===== src/rtl/seg7_pkg.sv =====
// Shared constants and display-register layout for the seven-segment scan controller.
package seg7_pkg;
   localparam int NDIG = 8;
   localparam int DIG_W = $clog2(NDIG);
   localparam logic [NDIG-1:0] AN_OFF = 8'hFF;
   localparam int SCAN_DIV_DEF = 50000;
   localparam int BLINK_DIV_DEF = 25000000;

   typedef struct packed {
      logic [4*NDIG-1:0] data;
      logic [NDIG-1:0]   points;
      logic [NDIG-1:0]   les;
   } disp_t;
endpackage


===== src/rtl/tick_div.sv =====
// Modulo-DIV enabled counter; tick is high combinationally in the terminal-count cycle.
// Holds its count while en is low, so tick never fires when disabled.
module tick_div #(
   parameter int DIV = 4
) (
   input  logic clk,
   input  logic rst,
   input  logic en,
   output logic tick
);
   localparam int W = (DIV > 1) ? $clog2(DIV) : 1;

   logic [W-1:0] cnt;

   assign tick = en && (cnt == W'(DIV - 1));

   always_ff @(posedge clk or posedge rst) begin
      if (rst)
         cnt <= '0;
      else if (en)
         cnt <= tick ? '0 : cnt + 1'b1;
   end
endmodule


===== src/rtl/seg7_scan_ctrl.sv =====
// 8-digit multiplexed display scanner; outputs are combinational from registers (0 cycles).
// Loads are shadowed and committed only on the frame boundary; no backpressure on load.
module seg7_scan_ctrl
   import seg7_pkg::*;
#(
   parameter int SCAN_DIV  = SCAN_DIV_DEF,
   parameter int BLINK_DIV = BLINK_DIV_DEF
) (
   input  logic        clk,
   input  logic        rst,
   input  logic        en,
   input  logic        load,
   input  logic [31:0] data,
   input  logic [7:0]  points,
   input  logic [7:0]  les,
   output logic [3:0]  Hexs,
   output logic        point,
   output logic        LES,
   output logic        flash,
   output logic [7:0]  AN,
   output logic        pending,
   output logic        frame_tick
);
   logic             scan_tick;
   logic             blink_tick;
   logic             frame;
   logic [DIG_W-1:0] dig;
   logic             flash_r;
   logic             pending_r;
   disp_t            shadow;
   disp_t            disp;
   disp_t            incoming;

   assign incoming = {data, points, les};

   tick_div #(.DIV(SCAN_DIV)) u_scan (
      .clk  (clk),
      .rst  (rst),
      .en   (en),
      .tick (scan_tick)
   );

   tick_div #(.DIV(BLINK_DIV)) u_blink (
      .clk  (clk),
      .rst  (rst),
      .en   (en),
      .tick (blink_tick)
   );

   assign frame = scan_tick && (dig == DIG_W'(NDIG - 1));

   always_ff @(posedge clk or posedge rst) begin
      if (rst) begin
         dig       <= '0;
         flash_r   <= 1'b0;
         pending_r <= 1'b0;
         shadow    <= '0;
         disp      <= '0;
      end else begin
         if (scan_tick)
            dig <= dig + 1'b1;
         if (blink_tick)
            flash_r <= ~flash_r;
         if (load)
            shadow <= incoming;
         // A load landing on the boundary bypasses the shadow so it is shown at once.
         if (frame) begin
            pending_r <= 1'b0;
            if (load)
               disp <= incoming;
            else if (pending_r)
               disp <= shadow;
         end else if (load) begin
            pending_r <= 1'b1;
         end
      end
   end

   assign Hexs       = disp.data[{dig, 2'b00} +: 4];
   assign point      = disp.points[dig];
   assign LES        = disp.les[dig];
   assign flash      = flash_r;
   assign AN         = en ? ~(8'b1 << dig) : AN_OFF;
   assign pending    = pending_r;
   assign frame_tick = frame;
endmodule


===== config.mk =====
export PLATFORM = ihp-sg13g2
export DESIGN_NAME = seg7_scan_ctrl
export DESIGN_NICKNAME = d
export VERILOG_FILES = /design/src/rtl/seg7_pkg.sv /design/src/rtl/tick_div.sv /design/src/rtl/seg7_scan_ctrl.sv
export SDC_FILE = /design/constraint.sdc
export NUM_CORES = 1
export LEC_CHECK = 0
export BUFFER_PORTS_ARGS = -buffer_cell sg13g2_buf_2
export CAP_MARGIN = 5
export CORE_MARGIN = 20
export CORE_UTILIZATION = 60
export DETAILED_ROUTE_END_ITERATION = 16
export PLACE_DENSITY = 0.84
export SLEW_MARGIN = 20
export SYNTH_ARGS = -nofsm -noshare
export SYNTH_HDL_FRONTEND = slang
export SYNTH_SLANG_ARGS = --single-unit

===== constraint.sdc =====
create_clock -name clk -period 9.07 [get_ports clk]
set_clock_uncertainty 0.2 [all_clocks]
set_input_delay 1.814 -clock clk [delete_from_list [all_inputs] [get_ports clk]]
set_output_delay 1.814 -clock clk [all_outputs]
set_load 0.05 [all_outputs]

After elaboration in Yosys (flattened, before gate mapping):

Cells that the tools add are included.

* memory bits (read-only): 0
* logic and storage cells: 39
* RAM bits: 0
* output and inout bits: 17
* input bits: 52
* memories: 0
* register bits: 142
* latch bits: 0

* bitwise operators: 2
* order comparisons: 1
* shift operators: 2
* div/mod/pow operators: 0
* muxes and demuxes: 11
* add/sub/neg operators: 3
* reductions and logical operators: 6
* eq/ne operators: 3
* $mul: 0

Operators by type and width (number)
* two-way mux 48 bit: 2
* variable part select 32 x 6 -> 4 bit: 1
* adder 25 x 1 -> 25 bit, second input constant: 1
* == test 25 bit, second input constant: 1
* two-way mux 25 bit: 1
* adder 16 x 1 -> 16 bit, second input constant: 1
* == test 16 bit, second input constant: 1
* two-way mux 16 bit: 1
* two-way mux 8 bit: 1
* NOT 8 bit: 1
* << shifter 1 x 3 -> 8 bit, first input constant: 1
* binary-select mux 1 bit (select 3 bit): 2
* < comparator 3 x 4 -> 1 bit, second input constant: 1
* two-way mux 1 bit: 4
* nonzero test 2 bit: 2
* adder 3 x 1 -> 3 bit, second input constant: 1
* == test 3 bit, second input constant: 1
* logical AND 1 bit: 3
* AND reduction 2 bit: 1
* NOT 1 bit: 1

Longest topological paths before layout:

Gate-level depths: netlist (run 1).

* word-level depth: 4
* gate-level depth with buffers: 9
* mapped depth without buffers: 5

By module:

From an unflattened synthesis (run 1), not the netlist that was laid out.

* cell total of the unflattened synthesis: 459
* area, all modules: 11419.8 µm²

By module, submodules not included
* seg7_scan_ctrl: sequential area each 4947.9 µm², area each 7673.1 µm², cells an instance 253, instances 1
* tick_div at u_blink: sequential area each 1224.7 µm², area each 2318.8 µm², cells an instance 129, instances 1
* tick_div at u_scan: sequential area each 783.8 µm², area each 1427.9 µm², cells an instance 77, instances 1

Worst setup path before layout (run 1):

No wires, ideal clock.

* path type: input to output
* start: input en
* end: output frame_tick
* path buffers: 1
* setup slack: 4.285 ns
* stages on the path: 5
* required time: 7.056 ns
* arrival time: 2.771 ns
* cells stage by stage: buf_8 > nand2_1 > nor4_2 > nand2_2 > nor3_1

* word-level cells in the longest chain between the ends: 2

RTL lines
* from (decl): RTL line seg7_scan_ctrl.sv:11 `input logic en,`
* logical AND 1 bit: RTL line tick_div.sv:15 `assign tick = en && (cnt == W'(DIV - 1));`
* logical AND 1 bit: RTL line seg7_scan_ctrl.sv:50 `assign frame = scan_tick && (dig == DIG_W'(NDIG - 1));`
* to (decl): RTL line seg7_scan_ctrl.sv:22 `output logic frame_tick`

No other way between the ends.

Final worst setup path (run 1):

Same ends and word-level chain as after synthesis.

==> impl_metrics.json, run 1 <==
{
  "fin_cells": 611,
  "status": "finished with violations",
  "synthesis.nets": 513,
  "via_per_inst": 6.54,
  "setup.worst_path.start": "en",
  "synth-seq-area-share": 0.608,
  "die_h_microns": 178,
  "clock_path_buffers": 3,
  "drv_fanout": 1,
  "endpoint_kind": "output port",
  "first_pass_iters": 4,
  "final_area_sq_mm": 0.0130,
  "postSynthAreaPerCell_sq_um": 24.8,
  "cts.reportedPaths.clkPinSlew_ns": 0.04,
  "diodes": 0,
  "max_freq_ghz": 0.213,
  "holdBufCountCts": 0,
  "dp_hpwl_microns": 13600,
  "wl_microns": 18700,
  "synth_area_leaders": "dfrbpq_1 61%, mux2_1 16%, mux4_1 4.0%",
  "period_minus_slack_ns": 4.70,
  "cts_tree": "built",
  "start_util": 0.628,
  "first_global_vias": 4403,
  "io_pins": 69,
  "postCtsResizedCells": 0,
  "p_leak_nw": 419,
  "synth_top_area_cell": "dfrbpq_1",
  "grt_pass1_wl_microns": 29300,
  "rr_worst_depth": 7,
  "layout_common_cells": "142 x dfrbpq_1, 103 x mux2_1, 68 x buf_2",
  "cts_root_buffer": "buf_4",
  "placed_cell_area_sq_mm": 0.0121,
  "clock-sinks": 142,
  "cts_setup_buffers": 0,
  "cts_max_level": 5,
  "drive_above_1_share": 0.198,
  "gp_congestion": 0.524,
  "detail-route-antenna-nets": 0,
  "initialDrtViolationCount": 142,
  "antenna_found_initial": 0,
  "maxCapViolations": 0,
  "clock_latency_ns": 0.42,
  "critPathLaunchType": "primary input",
  "synth_top_area_share": 0.608,
  "synth-seq-cells": 142,
  "grt-ovfl-total": 0,
  "hp-class": "reg -> reg",
  "powerDensity_mw_per_mm2": 111,
  "vdd_drop_max_v": 0.00107,
  "hold_viol": 0,
  "rrSetupSlack_ns": 6.94,
  "criticalPathCategory": "in -> out",
  "rsz0062_at_grt": "no",
  "worstMarginPinSlew_ns": 0.385,
  "yosysWarningCount": 1,
  "port_buffers": 68,
  "cp-endpoint": "frame_tick",
  "grt_max_degree": 17,
  "core-area_sq_mm": 0.0182,
  "fin_nets": 651,
  "taps": 0,
  "violations": "max-fanout violations",
  "wire_per_inst_microns": 30.5,
  "finalSetupTns_ns": 0,
  "netlist_area_sq_mm": 0.0115,
  "min_period_over_period": 0.518,
  "syn_to_final_growth_pct": 13.9,
  "postSynthCellCount": 461,
  "total_power_mw": 1.45,
  "grt_usage": 0.0809,
  "reg2reg_to": "disp[21]$_DFFE_PP0P_",
  "synthDistinctLibCells": 30,
  "worstPathArrival_ns": 2.68,
  "finalSetupViolCount": 0,
  "maxSlewHeadroom": 0.847,
  "slew_violations": 0,
  "rows": 35,
  "layout_commonest_cell": "dfrbpq_1",
  "design.die.area_sq_mm": 0.0317,
  "die_x_microns": 178,
  "final_util": 0.716,
  "worstPathMaxFanout": 7,
  "drc": 0,
  "num_vias": 3997,
  "placed_cells": 548,
  "cts_buffers": 49,
  "worstPathRequired_ns": 7.06,
  "r2r-start": "dig[0]$_DFFE_PP0P_"
}
flip-flops by register name, indices dropped and copies added, names as in the netlist:
| signal | cells |
|---|---|
| dig | 3 |
| disp | 48 |
| flash | 1 |
| pending | 1 |
| shadow | 48 |
| u_blink.cnt | 25 |
| u_scan.cnt | 16 |
through the flow:
| stage | worst slack, ns | hold slack, ns |
|---|---|---|
| floorplan | 4.28 | 0.0627 |
| detailed placement | 4.38 | 0.0783 |
| global route | 4.30 | 0.105 |
| global placement | 4.45 | 0.0755 |
| CTS | 4.37 | 0.0914 |
| finish | 4.37 | 0.0858 |
worst max-delay path, stage by stage:
cell and delay (ns):
buf_2 0.07, nand2_1 0.06, nor4_2 0.19, nand2_2 0.15, nor3_1 0.19, buf_2 0.20
report_power, final:
| group | internal (mW) | total [mW] | switching, mW |
|---|---|---|---|
| logic | 0.0379 | 0.0745 | 0.0366 |
| registers | 0.904 | 0.930 | 0.0256 |
| clock network | 0.266 | 0.442 | 0.175 |
synth_stat cells:
| master | instances |
|---|---|
| a21o_1 | 12 |
| a21oi_1 | 3 |
| and2_1 | 5 |
| and3_1 | 5 |
| and4_1 | 8 |
| buf_1 | 15 |
| buf_2 | 5 |
| buf_4 | 3 |
| buf_8 | 4 |
| dfrbpq_1 | 142 |
| inv_1 | 12 |
| mux2_1 | 103 |
| mux4_1 | 12 |
| nand2_1 | 15 |
| nand2_2 | 1 |
| nand2b_1 | 2 |
| nand3_1 | 20 |
| nand3b_1 | 1 |
| nand4_1 | 12 |
| nor2_1 | 20 |
| nor2b_1 | 1 |
| nor3_1 | 8 |
| nor4_1 | 4 |
| nor4_2 | 3 |
| o21ai_1 | 6 |
| or2_1 | 2 |
| or3_1 | 1 |
| or4_1 | 2 |
| xnor2_1 | 21 |
| xor2_1 | 13 |
routing by layer:
| metal | share of wire | track usage | vias up | wire, microns |
|---|---|---|---|---|
| Metal4 | 0.011 | 0 | 0 | 210 |
| Metal2 | 0.56 | 0.209 | 1888 | 10500 |
| Metal1 | - | - | 2057 | - |
| Metal3 | 0.42 | 0.125 | 52 | 7910 |
| Metal5 | 0 | 0 | - | 0 |
worst min path at each step:
stage	slack, ns	startpoint	depth (start not counted)	end
after CTS	0.09	flash$_DFFE_PP0P_	1	flash$_DFFE_PP0P_
after global routing	0.11	flash$_DFFE_PP0P_	1	flash$_DFFE_PP0P_
after detailed placement	0.08	flash$_DFFE_PP0P_	1	flash$_DFFE_PP0P_
final	0.09	flash$_DFFE_PP0P_	1	flash$_DFFE_PP0P_
after global placement	0.08	flash$_DFFE_PP0P_	1	flash$_DFFE_PP0P_
after floorplan	0.06	u_scan.cnt[11]$_DFFE_PP0P_	1	u_scan.cnt[11]$_DFFE_PP0P_
cell families (layout without fill, tap and decap cells):
group / after synthesis / in the layout / synth area share
buffers and inverters: 39 / 189 / 0.0312
xor gates and xnor gates: 34 / 34 / 0.0431
DFF: 142 / 142 / 0.608
and+or+nand+nor: 110 / 110 / 0.0946
AOI/OAI and AO/OA: 21 / 21 / 0.0204
muxes: 115 / 115 / 0.203
cell type report:
type                    count  area [sq um]
repair buffers            114           951
multi-input cells         280          4140
clock inverters            14          76.2
fillers                   747          5180
inverters                  12          65.3
clock buffers              49           856
flip-flops and latches    142          6960
Note: power is estimated with default switching activity, not from simulation.
==> run 2, diff against run 1 <==
--- a/config.mk
+++ b/config.mk
@@ -8,9 +8,9 @@
 export BUFFER_PORTS_ARGS = -buffer_cell sg13g2_buf_2
 export CAP_MARGIN = 5
 export CORE_MARGIN = 20
-export CORE_UTILIZATION = 60
+export CORE_UTILIZATION = 58
 export DETAILED_ROUTE_END_ITERATION = 16
-export PLACE_DENSITY = 0.84
+export PLACE_DENSITY = 0.82
 export SLEW_MARGIN = 20
 export SYNTH_ARGS = -nofsm -noshare
 export SYNTH_HDL_FRONTEND = slang
==> constraint.sdc (replaced) <==
create_clock -name clk -period 4.83 [get_ports clk]
set_clock_uncertainty 0.2 [all_clocks]
set_input_delay 0.966 -clock clk [delete_from_list [all_inputs] [get_ports clk]]
set_output_delay 0.966 -clock clk [all_outputs]
set_load 0.05 [all_outputs]
==> run 2 against run 1 <==
Effect of this change:
- the flow still finishes with violations (max-fanout violations)
- sequential share of layout area is 2.5 points lower
- clock power grew to 3.2 times the previous value
- sequential power up 88%
- cell area grew 4.9%
- total power is 130% higher
- combinational power grew 91%
- die area is 2.7% higher
- critical path depth is 1 lower
- final cell count decreased by 0.16%
- highest routed layer unchanged
- sequential cell count is the same
- worst hold slack lost 0.0057 ns
==> impl_metrics.json, run 2 (synthesis results as in run 1) <==
{
  "status": "finished with violations",
  "violations": "max-fanout violations",
  "cts_max_level": 5,
  "top_regs": "disp: 48 flops, shadow: 48 flops, u_blink.cnt: 25 flops",
  "wl_metal3_microns": 7910,
  "nFillCells": 756,
  "min_period_over_period": 0.652,
  "detail-route-antenna-nets": 0,
  "via_per_inst": 6.58,
  "wl_microns": 19300,
  "gp_congestion": 0.535,
  "clock_path_buffers": 3,
  "powerDensity_mw_per_mm2": 242,
  "rrSetupSlack_ns": 2.54,
  "vdd_drop_max_v": 0.00280,
  "p_comb_frac": 0.043,
  "p_sw_frac": 0.166,
  "power.switching_mw": 0.549,
  "dp_hpwl_microns": 13600,
  "drive_above_1_share": 0.198,
  "drv_fanout": 1,
  "die_h_microns": 181,
  "rsz0062_at_grt": "no",
  "diodes": 0,
  "p_int_mw": 2.76,
  "grt_max_degree": 17,
  "setup_ws_ns": 1.68,
  "worstPathMaxFanout": 8,
  "hp-class": "reg -> reg",
  "wl_metal2_microns": 10900,
  "cts.reportedPaths.clkPinSlew_ns": 0.02,
  "postCtsResizedCells": 0,
  "min_to": "flash$_DFFE_PP0P_",
  "maxCapViolations": 0,
  "max_freq_ghz": 0.318,
  "first_global_vias": 4347,
  "wl_metal4_microns": 437,
  "worstPathRequired_ns": 3.66,
  "maxSlewHeadroom": 0.830,
  "hold_viol": 0,
  "layout_commonest_cell": "dfrbpq_1",
  "initialDrtViolationCount": 221,
  "setup.worst_path.start": "dig[0]$_DFFE_PP0P_",
  "criticalPathCategory": "reg -> out",
  "die_x_microns": 181,
  "r2r-start": "u_scan.cnt[12]$_DFFE_PP0P_",
  "finalSetupTns_ns": 0,
  "core-area_sq_mm": 0.0191,
  "cts_tree": "built",
  "rows": 36,
  "fin_nets": 650,
  "period_minus_slack_ns": 3.15,
  "worstPathArrival_ns": 1.98,
  "syn_to_final_growth_pct": 19.5,
  "layout_common_cells": "142 x dfrbpq_1, 103 x mux2_1, 68 x buf_2",
  "cts_root_buffer": "buf_8",
  "antenna_found_initial": 0,
  "worstMarginPinSlew_ns": 0.426,
  "reg2reg_to": "disp[7]$_DFFE_PP0P_",
  "p_leak_nw": 453,
  "critPathLaunchType": "flop",
  "num_vias": 4014,
  "clock-sinks": 142,
  "place_ws_ns": 1.83,
  "first_pass_iters": 4,
  "holdBufCountCts": 0,
  "clock_latency_ns": 0.36,
  "rr_worst_depth": 9,
  "timing.hold.ws_ns": 0.0800,
  "io_pins": 69,
  "grt_pass1_wl_microns": 30100,
  "hp-start": "flash$_DFFE_PP0P_",
  "cts_setup_buffers": 0,
  "wire_per_inst_microns": 31.6,
  "grt_usage": 0.0806,
  "p_seq_frac": 0.529,
  "design.die.area_sq_mm": 0.0326,
  "cts_buffers": 49,
  "grt-ovfl-total": 0,
  "taps": 0,
  "finalSetupViolCount": 0,
  "port_buffers": 68,
  "clock_power_share": 0.428,
  "endpoint_kind": "output port",
  "start_util": 0.600,
  "slew_violations": 0,
  "whs_path_depth": 1,
  "drc": 0
}
## run 2: worst max-delay path, stage by stage (launching register included)
cell and delay, ns:
dfrbpq_1 0.26, buf_1 0.29, buf_1 0.42, mux4_1 0.34
mux2_1 0.15, buf_2 0.15
## run 2: power by group through the flow
stage / combinational [mW] / sequential, mW / clock (mW)
2_1_floorplan: 0.105 / 1.76 / 0
4_1_cts: 0.143 / 1.75 / 1.42
5_1_grt: 0.156 / 1.76 / 1.48
3_3_place_gp: 0.134 / 1.76 / 0
6_report: 0.142 / 1.75 / 1.42
3_5_place_dp: 0.140 / 1.76 / 0
## run 2: final cells by class
class,instances,area [sq um],share of cell area
sequential,142,6960,0.508
multi-input combinational,280,4140,0.302
clock buffer,49,1500,0.110
timing repair buffer,113,943,0.0690
clock inverter,14,76.2,0.00557
inverter,12,65.3,0.00477
## run 2: metrics by stage
step / std cells / util / total power, mW / cell area, sq um
2_1_floorplan: 461 / - / 1.86 / 11500
3_3_place_gp: 547 / 0.635 / 1.89 / 12100
3_5_place_dp: 547 / 0.635 / 1.90 / 12100
4_1_cts: 610 / 0.717 / 3.32 / 13700
5_1_grt: 610 / 0.717 / 3.39 / 13700
6_report: 610 / 0.717 / 3.31 / 13700
## run 2: worst max path at each step
stage	slack [ns]	endpoint	depth (start not counted)
after floorplan	1.03	dig[0]$_DFFE_PP0P_	1
after global placement	1.86	frame_tick	6
after detailed placement	1.83	disp[1]$_DFFE_PP0P_	10
after CTS	1.67	Hexs[0]	5
after global routing	1.59	Hexs[1]	5
final	1.68	Hexs[0]	5
## run 2: per-layer routing
layer   vias up  global-route usage  share of wire
Metal1     2057                   -              -
Metal2     1881               0.218           0.57
Metal3       76               0.116           0.41
Metal4        0            0.000412          0.023
Metal5        -                   0              0
